**config.mk**
```make
export PLATFORM = asap7
export DESIGN_NAME = pe_ctrl
export DESIGN_NICKNAME = d
export VERILOG_FILES = /design/src/rtl/pe_ctrl_pkg.sv /design/src/rtl/pe_ctrl_wait.sv /design/src/rtl/pe_ctrl.sv
export SDC_FILE = /design/constraint.sdc
export NUM_CORES = 1
export LEC_CHECK = 0
export ABC_CLOCK_PERIOD_IN_PS = 301
export BUFFER_PORTS_ARGS = -buffer_cell BUFx2_ASAP7_75t_R
export CORE_ASPECT_RATIO = 1.75
export CORE_UTILIZATION = 55
export CORNER = TC
export CTS_BUF_LIST = BUFx2_ASAP7_75t_R BUFx4_ASAP7_75t_R BUFx8_ASAP7_75t_R
export DETAILED_ROUTE_END_ITERATION = 10
export PLACE_DENSITY = 0.9
export SYNTH_ARGS = -nofsm -noshare
export SYNTH_HDL_FRONTEND = slang
export SYNTH_SLANG_ARGS = --single-unit
```
**constraint.sdc**
```tcl
# times in ps, capacitances in fF
create_clock -name clk -period 301 [get_ports clk]
set_input_delay 15.05 -clock clk [delete_from_list [all_inputs] [get_ports clk]]
set_output_delay 15.05 -clock clk [all_outputs]
set_load 2 [all_outputs]
```
**src/rtl/pe_ctrl_pkg.sv**
```systemverilog
// Shared types and constants for the PE sequencing controller.
// Bias states are present only when PE_CTRL_BIAS_EN is defined.
package pe_ctrl_pkg;

    typedef enum logic [3:0] {
        ST_IDLE     = 4'd0,
        ST_CLR      = 4'd1,
        ST_LOAD     = 4'd2,
        ST_MUL_LD   = 4'd3,
        ST_MUL      = 4'd4,
        ST_ADD      = 4'd5,
        ST_ACC_WR   = 4'd6,
`ifdef PE_CTRL_BIAS_EN
        ST_BIAS_LD  = 4'd7,
        ST_BIAS_ADD = 4'd8,
        ST_BIAS_WR  = 4'd9,
`endif
        ST_WB       = 4'd10,
        ST_DONE     = 4'd11,
        ST_PLOAD    = 4'd12,
        ST_POOL     = 4'd13
    } pe_state_e;

    localparam logic OP_CONV  = 1'b0;
    localparam logic OP_POOL  = 1'b1;

    localparam logic SEL_CONV = 1'b0;
    localparam logic SEL_POOL = 1'b1;
    localparam logic SEL_WT   = 1'b0;
    localparam logic SEL_BIAS = 1'b1;
    localparam logic SEL_MULT = 1'b0;
    localparam logic SEL_ACC  = 1'b0;

endpackage

```
**src/rtl/pe_ctrl_wait.sv**
```systemverilog
// Waits on one PE unit's done level; the first cycle in the wait state is masked
// because the level may still be high from the previous operation.
module pe_ctrl_wait
    import pe_ctrl_pkg::*;
(
    input  logic clk,
    input  logic rst,
    input  logic active,
    input  logic resp,
    output logic hit
);

    logic armed_q;
    logic armed_d;

    // Done detection and arming for the next cycle
    always_comb begin
        hit     = active && armed_q && resp;
        armed_d = active && !hit;
    end

    // Arm register
    always_ff @(posedge clk or posedge rst) begin
        if (rst) begin
            armed_q <= 1'b0;
        end else begin
            armed_q <= armed_d;
        end
    end

endmodule

```
**src/rtl/pe_ctrl.sv**
```systemverilog
// Sequencing controller for one PE: conv (MAC loop) and max-pool commands.
// Optional bias phase enabled by defining PE_CTRL_BIAS_EN.
module pe_ctrl
    import pe_ctrl_pkg::*;
#(
    parameter int DATA_WIDTH = 8,
    parameter int CNT_WIDTH  = 8
) (
    input  logic                 clk,
    input  logic                 rst,
    input  logic                 cmd_valid,
    output logic                 cmd_ready,
    input  logic                 cmd_op,
    input  logic [CNT_WIDTH-1:0] cmd_len,
    input  logic                 opnd_valid,
    output logic                 opnd_ready,
    output logic                 actn_in_sel,
    output logic                 wt_in_sel,
    output logic                 add_in_sel,
    output logic                 pe_out_sel,
    output logic                 if_rf_wr_en,
    output logic                 wt_rf_wr_en,
    output logic                 of_rf_wr_en,
    output logic                 mult_en,
    output logic                 mult_load,
    output logic                 add_en,
    output logic                 acc_wr_en,
    output logic                 acc_clr,
    input  logic [1:0]           pe_resp,
    output logic                 busy,
    output logic                 done
);

    if (DATA_WIDTH < 1) begin : g_bad_width
        $error("pe_ctrl: DATA_WIDTH must be positive");
    end

    localparam logic [CNT_WIDTH-1:0] REM_ZERO = {CNT_WIDTH{1'b0}};
    localparam logic [CNT_WIDTH-1:0] REM_ONE  = {{(CNT_WIDTH-1){1'b0}}, 1'b1};

    pe_state_e            state_q, state_d;
    logic [CNT_WIDTH-1:0] rem_q, rem_d;
    logic                 op_q, op_d;
    logic                 mul_active_s, add_active_s;
    logic                 mul_hit_s, add_hit_s;

    // Which states wait on the multiplier / adder done levels
    always_comb begin
        mul_active_s = (state_q == ST_MUL);
`ifdef PE_CTRL_BIAS_EN
        add_active_s = (state_q == ST_ADD) || (state_q == ST_BIAS_ADD);
`else
        add_active_s = (state_q == ST_ADD);
`endif
    end

    pe_ctrl_wait u_mul_wait (
        .clk    (clk),
        .rst    (rst),
        .active (mul_active_s),
        .resp   (pe_resp[0]),
        .hit    (mul_hit_s)
    );

    pe_ctrl_wait u_add_wait (
        .clk    (clk),
        .rst    (rst),
        .active (add_active_s),
        .resp   (pe_resp[1]),
        .hit    (add_hit_s)
    );

    // Next-state logic and state-decoded control outputs
    always_comb begin
        state_d     = state_q;
        rem_d       = rem_q;
        op_d        = op_q;
        cmd_ready   = 1'b0;
        opnd_ready  = 1'b0;
        actn_in_sel = SEL_CONV;
        wt_in_sel   = SEL_WT;
        add_in_sel  = SEL_MULT;
        pe_out_sel  = SEL_ACC;
        if_rf_wr_en = 1'b0;
        wt_rf_wr_en = 1'b0;
        of_rf_wr_en = 1'b0;
        mult_en     = 1'b0;
        mult_load   = 1'b0;
        add_en      = 1'b0;
        acc_wr_en   = 1'b0;
        acc_clr     = 1'b0;
        busy        = (state_q != ST_IDLE);
        done        = 1'b0;

        case (state_q)
            ST_IDLE: begin
                cmd_ready = 1'b1;
                if (cmd_valid) begin
                    rem_d   = cmd_len;
                    op_d    = cmd_op;
                    state_d = (cmd_op == OP_POOL) ? ST_PLOAD : ST_CLR;
                end else begin
                    state_d = ST_IDLE;
                end
            end
            ST_CLR: begin
                acc_clr = 1'b1;
                state_d = ST_LOAD;
            end
            ST_LOAD: begin
                if (rem_q == REM_ZERO) begin
`ifdef PE_CTRL_BIAS_EN
                    state_d = ST_BIAS_LD;
`else
                    state_d = ST_WB;
`endif
                end else begin
                    opnd_ready = 1'b1;
                    if (opnd_valid) begin
                        if_rf_wr_en = 1'b1;
                        wt_rf_wr_en = 1'b1;
                        state_d     = ST_MUL_LD;
                    end else begin
                        state_d = ST_LOAD;
                    end
                end
            end
            ST_MUL_LD: begin
                mult_load = 1'b1;
                state_d   = ST_MUL;
            end
            ST_MUL: begin
                mult_en = 1'b1;
                state_d = mul_hit_s ? ST_ADD : ST_MUL;
            end
            ST_ADD: begin
                add_en     = 1'b1;
                add_in_sel = SEL_MULT;
                state_d    = add_hit_s ? ST_ACC_WR : ST_ADD;
            end
            ST_ACC_WR: begin
                acc_wr_en = 1'b1;
                rem_d     = rem_q - REM_ONE;
                state_d   = ST_LOAD;
            end
`ifdef PE_CTRL_BIAS_EN
            ST_BIAS_LD: begin
                opnd_ready = 1'b1;
                if (opnd_valid) begin
                    wt_rf_wr_en = 1'b1;
                    state_d     = ST_BIAS_ADD;
                end else begin
                    state_d = ST_BIAS_LD;
                end
            end
            ST_BIAS_ADD: begin
                wt_in_sel  = SEL_BIAS;
                add_in_sel = SEL_BIAS;
                add_en     = 1'b1;
                state_d    = add_hit_s ? ST_BIAS_WR : ST_BIAS_ADD;
            end
            ST_BIAS_WR: begin
                acc_wr_en = 1'b1;
                state_d   = ST_WB;
            end
`endif
            ST_WB: begin
                of_rf_wr_en = 1'b1;
                pe_out_sel  = (op_q == OP_POOL) ? SEL_POOL : SEL_ACC;
                state_d     = ST_DONE;
            end
            ST_DONE: begin
                done    = 1'b1;
                state_d = ST_IDLE;
            end
            ST_PLOAD: begin
                if (rem_q == REM_ZERO) begin
                    state_d = ST_WB;
                end else begin
                    opnd_ready = 1'b1;
                    if (opnd_valid) begin
                        if_rf_wr_en = 1'b1;
                        state_d     = ST_POOL;
                    end else begin
                        state_d = ST_PLOAD;
                    end
                end
            end
            ST_POOL: begin
                actn_in_sel = SEL_POOL;
                rem_d       = rem_q - REM_ONE;
                state_d     = ST_PLOAD;
            end
            default: begin
                state_d = ST_IDLE;
            end
        endcase
    end

    // State, remaining-count and opcode registers
    always_ff @(posedge clk or posedge rst) begin
        if (rst) begin
            state_q <= ST_IDLE;
            rem_q   <= REM_ZERO;
            op_q    <= OP_CONV;
        end else begin
            state_q <= state_d;
            rem_q   <= rem_d;
            op_q    <= op_d;
        end
    end

endmodule
```
==> results.md, run 1 <==
* Cell Area, Synth at between 15 and 20 um2
* Rows at 26
* Core Region at 29.2 um2
* Final Power at 455 uW
* Period utilisation layout at 0.961
* Main flop type after synthesis: DFFASRHQNx1
* Final Net Count at 194
* Number of setup buffers added after CTS at 0
* Slew margin rel. at 0.596
* Top-level I/O count at 31
* Largest family of logic cells by synthesized area: compound AO/OA/AOI/OAI gates
* Hold WC Path Type: in2reg
* Port bufs at 28
* Highest clock rate at 3.46 GHz
* CP arrival at around 270 ps
* N_diodes at 0
* XOR/XNOR Fraction of Synth Area at 0
* Congestion Overflow GR at 0
* First-pass GRT wire length at slightly above 600 um
* GPL Wtd Cong at 0.525
* Worst-Margin Slew at 129 ps
* Initial core utilization at 0.578
* Total Die Area at 57.7 um2
* Cells after synthesis at approximately 130
* Routed WL per cell at approximately 1.6 um
* 1st-iter DRT viols at 54
* WP data required at 286 ps
* DRT Wirelength at between 300 and 400 um
* Hold depth at 4
* Post-CTS Resized at 0
* Largest net degree at the start of global routing at 16
* Yosys warning count at 1
* Drt first pass iters at 4
* Setup WS post-layout at between 10 and 15 ps
* Final setup fails at 0
* Max-cap violation count at 0
* Worst Path Class, Setup: reg2out
* Adder-cell share of the synthesized area at 0
* Pre-CTS setup slack at 29.4 ps
* Crit end category: primary output
* Final hold violation count at 0
* Count leader, synth: DFFASRHQNx1
* Die Ht at 9.33 um
* Post-synth top cells: DFFASRHQNx1 (15), INVx1 (14), AND3x1 (10), OA21x2 (8), AOI21x1 (7)
* Peak VDD IR at 5.83 mV
* Tot GR Track Use at 0.0832
* Syn_area_per_cell at between 0.1 and 0.15 um2
* P_leak at 0.0158 uW
* Worst-path fanout max at 9
* Complex-gate fraction of the synthesized area at 0.323
* Clk buf depth at 2
* Clock root buffer: BUFx2
* Routed Antenna Nets at 0
* DIE WIDTH at about 6.2 um
* Max-slew violation count at 0
* Seq/Total Area, Yosys at 0.337
* DRC Markers at 0
* Total number of vias at 1410
* Synth unique cells at 33
* Post-DR vias/cell at 6.13
* Min Clock Period, post-route at 289 ps
* H-tree depth at 1
* R2R cell count at 4
* Power Dens Cells at 21200 mW/mm2
* TritonCTS Buffers at 3
* Startpoint Class: register
* Setup tns final at 0 ps
* RSZ-0062 raised after global routing: no
* Simple-gate share of the synthesized area at 0.229
* Outcome: complete, no violations
* Share of the synthesized area in the top cell type at 0.337
* Synth area leader: DFFASRHQNx1
* Post-cts hold buffer count at 8
* Vias in the first global route at 1392
* Skew final at 3.23 ps
* Area growth from synthesis to layout at 27.5%
* Post-synthesis register bit count at 15
* HPWL Detailed at 299 um
* Ratio of cells with drive above 1 in the final layout at 0.449
* Synth area leaders: DFFASRHQNx1 (34%), AND3x1 (5.2%), OAI22x1 (5.2%)
* Worst skew pair latency at 44 ps
* CTS tree: done
* Fraction of registers with async set or reset after synthesis at 1.00
* CTS sink cnt at 15
* Clock transition at path regs at between 20 and 30 ps
registers in the layout (all words and copies together), names as in the netlist:
name                cells
rem_q                   8
state_q                 4
op_q                    1
u_add_wait.armed_q      1
u_mul_wait.armed_q      1
where the power goes:
group	internal [uW]	switching (uW)
Combinational	137	150
Sequential	97.0	39.1
Clock	13.5	19.0
Total	247	208
final timing paths:
check | startpoint | end | slack (ps)
worst max-delay path | state_q[1]$_DFF_PP0_ | if_rf_wr_en | 12
worst min-delay path | cmd_len[2] | rem_q[2]$_DFFE_PP0P_ | 5
worst max register to register | state_q[0]$_DFF_PP0_ | rem_q[7]$_DFFE_PP0P_ | 26
worst min register to register | rem_q[6]$_DFFE_PP0P_ | rem_q[6]$_DFFE_PP0P_ | 57
max in group asynchronous | rst | state_q[2]$_DFF_PP0_ | 260
min in group asynchronous | rst | u_mul_wait.armed_q$_DFF_PP0_ | 14
worst max-delay path, stage by stage (launching register included):
cell	delay, ps
DFFASRHQNx1	78
BUFx3	35
INVx1	18
OR4x1	52
AOI21x1	20
BUFx2	25
per-layer routing:
metal  up-vias  global-route usage  wire length [um]
M4          20              0.0233                37
M6           0                   0                 0
M1         541                   -                 -
M7           -                   0                 0
M3          90               0.190               206
M5           0              0.0411                24
M2         759               0.144                99
logic make-up after synthesis:
kind of cell | after synthesis
flops | 15
buf+inv | 26
compound gates | 43
simple gates | 40
other cells | 2
per-stage QoR:
step	instance area (um2)	cells	util	hold slack, ps
detailed placement	20.6	218	0.707	39.5
CTS	21.5	230	0.737	5.06
floorplan	17.5	141	-	20.2
global route	21.5	230	0.737	4.66
global placement	20.6	218	0.707	38.7
finish	21.5	230	0.737	4.57
cells in the final DEF (no fill, tap or decap), drive strengths merged:
| cell type | count |
|---|---|
| AO21 | 5 |
| INV | 16 |
| AO211 | 1 |
| NAND2 | 3 |
| AOI22 | 2 |
| AND5 | 1 |
| OA22 | 5 |
| OR2 | 1 |
| TIEHI | 15 |
| BUF | 47 |
| DFFASRHQN | 15 |
| OA21 | 8 |
| AO32 | 1 |
| OA211 | 4 |
| OAI22 | 6 |
| AND2 | 7 |
| AO33 | 1 |
| OR4 | 3 |
| OR3 | 2 |
| AND3 | 11 |
| AO221 | 2 |
| NOR2 | 6 |
| AND4 | 6 |
| TIELO | 2 |
| AOI21 | 7 |
| AO31 | 1 |
final cells by class:
cell class / count / area, um2
inverters: 16 / 0.729
clock buffers: 4 / 0.292
flip-flops and latches: 15 / 5.69
fillers: 155 / 7.67
repair buffers: 43 / 3.24
tie cells: 17 / 0.744
well taps: 52 / 1.52
multi-input cells: 83 / 9.32
No activity file was read; power rests on OpenSTA's default activity.
==> run 2: changes to the inputs <==
Settings changed: RECOVER_POWER set to 50.
==> run 2 against run 1 <==
Fmax hardly changed. Register-to-register slack about the same. Clock-buffer cell count stayed put. Flip-flop and latch count unchanged. Clock power barely moved. Critical endpoint unchanged.
==> results.md, run 2 (synthesis gave the netlist of run 1 again) <==
* Commonest non-fill, non-tap cell in the layout: BUFx2
* Setup tns final at 0 ps (unchanged)
* Worst setup path end: if_rf_wr_en
* Area of the multi-input gates at 9.26 um2 (-0.63%)
* P_leak at 0.0156 uW (-0.69%)
* Startpoint Class: register
* Largest net degree at the start of global routing at 16 (unchanged)
* DRT Wirelength at 371 um (+0.82%)
* Clk buf depth at 2 (unchanged)
* Max reg flops at 8 (unchanged)
* Clock root buffer: BUFx2
* Slew margin rel. at 0.594 (-0.00245)
* Max-cap violation count at 0 (unchanged)
* Min Clock Period, post-route at 289 ps (-0.0500 ps)
* Final Net Count at 194 (unchanged)
* Initial core utilization at 0.578 (unchanged)
* Final hold violation count at 0 (unchanged)
* Critical path depth in cells at 5 (unchanged)
* M3 WL at 208 um (+0.97%)
* Dpl cell area at 20.6 um2 (unchanged)
* Final instance area at 21.5 um2 (-0.27%)
* CTS tree: done
* Vias in the first global route at 1392 (unchanged)
* CP arrival at 274 ps (about the same)
* Power Dens Cells at 21200 mW/mm2 (about the same)
* Ratio of cells with drive above 1 in the final layout at 0.449 (unchanged)
* Worst-path fanout max at 9 (unchanged)
* Register name with the most flops: rem_q
* N_diodes at 0 (unchanged)
* Highest clock rate at 3.46 GHz (about the same)
* Post-CTS Resized at 0 (unchanged)
* Top Registers: rem_q x8, state_q x4
* Fillers at 155 (unchanged)
* Worst skew pair latency at 44 ps (about the same)
* Drt first pass iters at 4 (unchanged)
* Peak VDD IR at 5.80 mV (-0.64%)
* Reg2reg end: rem_q[7]$_DFFE_PP0P_
* Routed Antenna Nets at 0 (unchanged)
* DR WL M4 at 37 um (unchanged)
* R2R cell count at 4 (unchanged)
* Setup crit start: state_q[1]$_DFF_PP0_
* Rows at 26 (unchanged)
* GPL Wtd Cong at 0.525 (unchanged)
* 1st-iter DRT viols at 51 (-5.6%)
* Final setup fails at 0 (unchanged)
* First-pass GRT wire length at 607 um (unchanged)
* Reg area at 5.69 um2 (unchanged)
* Post-DR vias/cell at 6.18 (+0.78%)
* Die Ht at 9.33 um (unchanged)
* Crit path buf inv count at 3 (unchanged)
* R2R setup slack at 25 ps (about the same)
* Period utilisation layout at 0.960 (about the same)
* Tot GR Track Use at 0.0832 (unchanged)
* TritonCTS Buffers at 3 (unchanged)
* Max-slew violation count at 0 (unchanged)
* CP delay by family, top: buffers and inverters
* DRC Markers at 0 (unchanged)
* Final Power at 454 uW (-0.24%)
* RSZ-0062 raised after global routing: no
* Routed WL per cell at 1.61 um (+0.82%)
* Setup WS post-layout at 11.9 ps (+0.0500 ps)
* Hold depth at 4 (unchanged)
* Outcome: complete, no violations
* HPWL Detailed at 299 um (unchanged)
* Most frequent cells in the layout: BUFx2 (40), DFFASRHQNx1 (15), TIEHIx1 (15), INVx1 (14), AND3x1 (10)
* Critical path's largest stage delay at 78 ps (about the same)
* Total number of vias at 1421 (+0.78%)
* Crit end category: primary output
* RR Startpoint: state_q[0]$_DFF_PP0_
* H-tree depth at 1 (unchanged)
* Clock transition at path regs at 28 ps (about the same)
* Pre-CTS setup slack at 29.4 ps (unchanged)
* Finished Layout Cells at 230 (unchanged)
* Hold WC Path Type: in2reg
* Worst Path Class, Setup: reg2out
* DIE WIDTH at 6.19 um (unchanged)
* Wl on M2 at 101 um (+2.0%)
* Crit-path cells: BUFx3 -> INVx1 -> OR4x1 -> AOI21x1 -> BUFx2
* CTS sink cnt at 15 (unchanged)
* Skew final at 3.45 ps (+0.216 ps)
* WP data required at 286 ps (about the same)
* Slowest-stage cell, CP: DFFASRHQNx1
* Area growth from synthesis to layout at 27.1%
* Core Region at 29.2 um2 (unchanged)
* Total Die Area at 57.7 um2 (unchanged)
* Post-Place Cells at 218 (unchanged)
* Top-level I/O count at 31 (unchanged)
* Port bufs at 28 (unchanged)
* Congestion Overflow GR at 0 (unchanged)
* Worst-Margin Slew at 130 ps (+0.784 ps)
==> run 2: changes by cell type in the layout (fill, tap and decap cells not counted) <==
cell,change
AND2x2,+1
AND2x4,-1
==> run 2: metal layers <==
layer  track usage  part of all wire  vias to the layer above
M5          0.0411             0.065                        0
M6               0                 0                        0
M1               -                 -                      541
M2           0.144              0.27                      765
M4          0.0233              0.10                       20
M7               0                 0                        -
M3           0.190              0.56                       95
==> run 2: worst min-delay path: cells and delay by family <==
kind                   cells  cell delay (ps)
AO/OA/AOI/OAI              2               18
buffers and inverters      2               33
==> run 2: per-stage QoR <==
step           utilization  hold WS [ps]
6_report             0.735          4.64
5_1_grt              0.735          4.66
4_1_cts              0.737          5.06
3_5_place_dp         0.707          39.5
3_3_place_gp         0.707          38.7
2_1_floorplan            -          20.2
==> run 2: area by class of cell <==
| cell class | count | area share |
|---|---|---|
| well taps | 52 | 0.0707 |
| multi-input cells | 83 | 0.431 |
| clock buffers | 4 | 0.0136 |
| flip-flops and latches | 15 | 0.265 |
| tie cells | 17 | 0.0346 |
| repair buffers | 43 | 0.151 |
| inverters | 16 | 0.0340 |
==> run 2: repair_timing <==
action	CTS	global route
endpoints found under the setup margin	0	0
setup buffers	0	0
hold buffers	8	0
endpoints found under the hold margin	22	0
==> run 2: power by group <==
group,total [uW],leakage [uW],internal (uW),switching (uW)
logic,286,0.0128,136,150
clock network,32.4,0.000273,13.5,18.8
registers,136,0.00254,97.0,39.2
==> run 2: worst min-delay path by stage <==
stage               start                   end  slack (ps)
2_1_floorplan  cmd_len[5]  rem_q[5]$_DFFE_PP0P_          20
4_1_cts        cmd_len[2]  rem_q[2]$_DFFE_PP0P_           5
3_5_place_dp   cmd_len[5]  rem_q[5]$_DFFE_PP0P_          40
6_report       cmd_len[5]  rem_q[5]$_DFFE_PP0P_           5
3_3_place_gp   cmd_len[5]  rem_q[5]$_DFFE_PP0P_          39
5_1_grt        cmd_len[2]  rem_q[2]$_DFFE_PP0P_           5
==> run 3: changes to the inputs <==
Settings changed: PLACE_DENSITY 0.9 to 0.82.
==> run 3 against run 2 <==
Clock-buffer cell count down 1. Sequential share of layout area rose by 0.072 points. Core utilization decreased by 0.20 points. Critical path depth unchanged. Combinational power decreased by 2%. Clock power shrank 3%. Register-to-register slack about the same. Fmax shrank 0.38%. Final area fell by 0.27%. Total power shrank 1.3%. Setup slack got worse by 1.1 ps. Critical path type unchanged. Highest routed layer unchanged.
==> results.md, run 3 (synthesis gave the netlist of run 1 again) <==
* Outcome: complete, no violations
* Worst skew pair latency at 45 ps (about the same)
* Skew final at 3.66 ps (+0.212 ps)
* Final hold violation count at 0 (unchanged)
* Final Net Count at 193 (-0.52%)
* GPL Wtd Cong at 0.500 (-4.6%)
* Setup tns final at 0 ps (unchanged)
* DIE WIDTH at 6.19 um (unchanged)
* Number of setup buffers added after CTS at 0 (unchanged)
* Core Region at 29.2 um2 (unchanged)
* Min Clock Period, post-route at 290 ps (+1.11 ps)
* Top Registers: rem_q x8, state_q x4
* CP arrival at 275 ps (about the same)
* TritonCTS Buffers at 3 (unchanged)
* Register name with the most flops: rem_q
* Drt first pass iters at 2 (-2)
* Startpoint Class: register
* 1st-iter DRT viols at 47 (-7.8%)
* DRC Markers at 0 (unchanged)
* Initial core utilization at 0.578 (unchanged)
* Total number of vias at 1393 (-2.0%)
* Peak VDD IR at 6.15 mV (+6.1%)
* Power Dens Cells at 20900 mW/mm2 (-1.1%)
* Worst Path Class, Setup: reg2out
* Vias in the first global route at 1339 (-3.8%)
* Post-DR vias/cell at 6.08 (-1.5%)
* RSZ-0062 raised after global routing: no
* First-pass GRT wire length at 603 um (-0.66%)
* Final setup fails at 0 (unchanged)
* Slew margin rel. at 0.587 (-0.00713)
* Worst-path fanout max at 6 (-3)
* Congestion Overflow GR at 0 (unchanged)
* Max-slew violation count at 0 (unchanged)
* Final instance area at 21.4 um2 (-0.27%)
* Fin Hold WS at 3.42 ps (-1.22 ps)
* Period utilisation layout at 0.964 (+0.00370)
* Fin util at 0.733 (-0.00200)
* Highest clock rate at 3.45 GHz (-0.38%)
* Dpl cell area at 20.6 um2 (-0.42%)
* N_diodes at 0 (unchanged)
* DRT Wirelength at 363 um (-2.2%)
* Total Die Area at 57.7 um2 (unchanged)
* WP data required at 286 ps (about the same)
* Most frequent cells in the layout: BUFx2 (40), DFFASRHQNx1 (15), TIEHIx1 (15), INVx1 (14), AND3x1 (10)
* CTS sink cnt at 15 (unchanged)
* Clock root buffer: BUFx2
* Top-level I/O count at 31 (unchanged)
* P_leak at 0.0155 uW (-0.69%)
* Port bufs at 28 (unchanged)
* CTS tree: done
* HPWL Detailed at 293 um (-1.8%)
* Clock transition at path regs at 30 ps (+2 ps)
* Routed WL per cell at 1.59 um (-1.7%)
* Post-cts hold buffer count at 8 (unchanged)
* Worst-Margin Slew at 132 ps (+2.28 ps)
* Clk buf depth at 2 (unchanged)
* Max-cap violation count at 0 (unchanged)
* Die Ht at 9.33 um (unchanged)
* Routed Antenna Nets at 0 (unchanged)
* Final Power at 448 uW (-1.3%)
* Hold WC Path Type: in2reg
* Max reg flops at 8 (unchanged)
* Fillers at 181 (+17%)
* Rows at 26 (unchanged)
* Largest net degree at the start of global routing at 16 (unchanged)
* Crit end category: primary output
* H-tree depth at 1 (unchanged)
* Ratio of cells with drive above 1 in the final layout at 0.446 (-0.00311)
* Tot GR Track Use at 0.0832 (unchanged)
* Area growth from synthesis to layout at 26.8%
* Post-CTS Resized at 0 (unchanged)
* Commonest non-fill, non-tap cell in the layout: BUFx2
## run 3: per-stage QoR
step	cells	worst slack, ps
6_report	229	10.8
3_5_place_dp	217	28.5
4_1_cts	229	11.1
3_3_place_gp	217	35.1
2_1_floorplan	141	65.9
5_1_grt	229	2.01
## run 3: final cells by class
class	count	area [um2]	share of cell area
inverter	16	0.729	0.0341
timing repair buffer	42	3.13	0.146
sequential	15	5.69	0.266
clock buffer	3	0.219	0.0102
multi-input combinational	83	9.32	0.435
clock inverter	1	0.0583	0.00272
tap	52	1.52	0.0708
tie	17	0.744	0.0347
## run 3: worst paths after layout
kind                                 startpoint  cells past startpoint              endpoint  slack (ps)
setup reg to reg           state_q[3]$_DFF_PP0_                      4  rem_q[0]$_DFFE_PP0P_          26
setup / recovery           state_q[0]$_DFF_PP0_                      5           if_rf_wr_en          11
max in group asynchronous                   rst                      3  state_q[1]$_DFF_PP0_         259
hold / removal                       cmd_len[2]                      4  rem_q[2]$_DFFE_PP0P_           3
hold reg to reg            rem_q[6]$_DFFE_PP0P_                      1  rem_q[6]$_DFFE_PP0P_          57
min in group asynchronous                   rst                      3  rem_q[0]$_DFFE_PP0P_          13
## run 3: report_power, final
group | leakage [uW] | total, uW | switching, uW | internal (uW)
combinational | 0.0127 | 281 | 148 | 133
sequential | 0.00254 | 136 | 39.0 | 96.9
clock | 0.000256 | 31.5 | 20.3 | 11.2
total | 0.0155 | 448 | 207 | 241
## run 3: per-layer routing
metal	wire, um	track usage	vias up	part of all wire
M7	0	0	-	0
M6	0	0	0	0
M5	22	0.0375	0	0.061
M4	29	0.0225	21	0.080
M3	203	0.184	69	0.56
M2	107	0.157	764	0.29
M1	-	-	539	-
## run 3: worst max-delay path: stages (launching register included)
cell,delay (ps)
DFFASRHQNx1,85
BUFx3,35
NAND2x1,18
OR3x1,43
AOI21x1,21
BUFx2,25
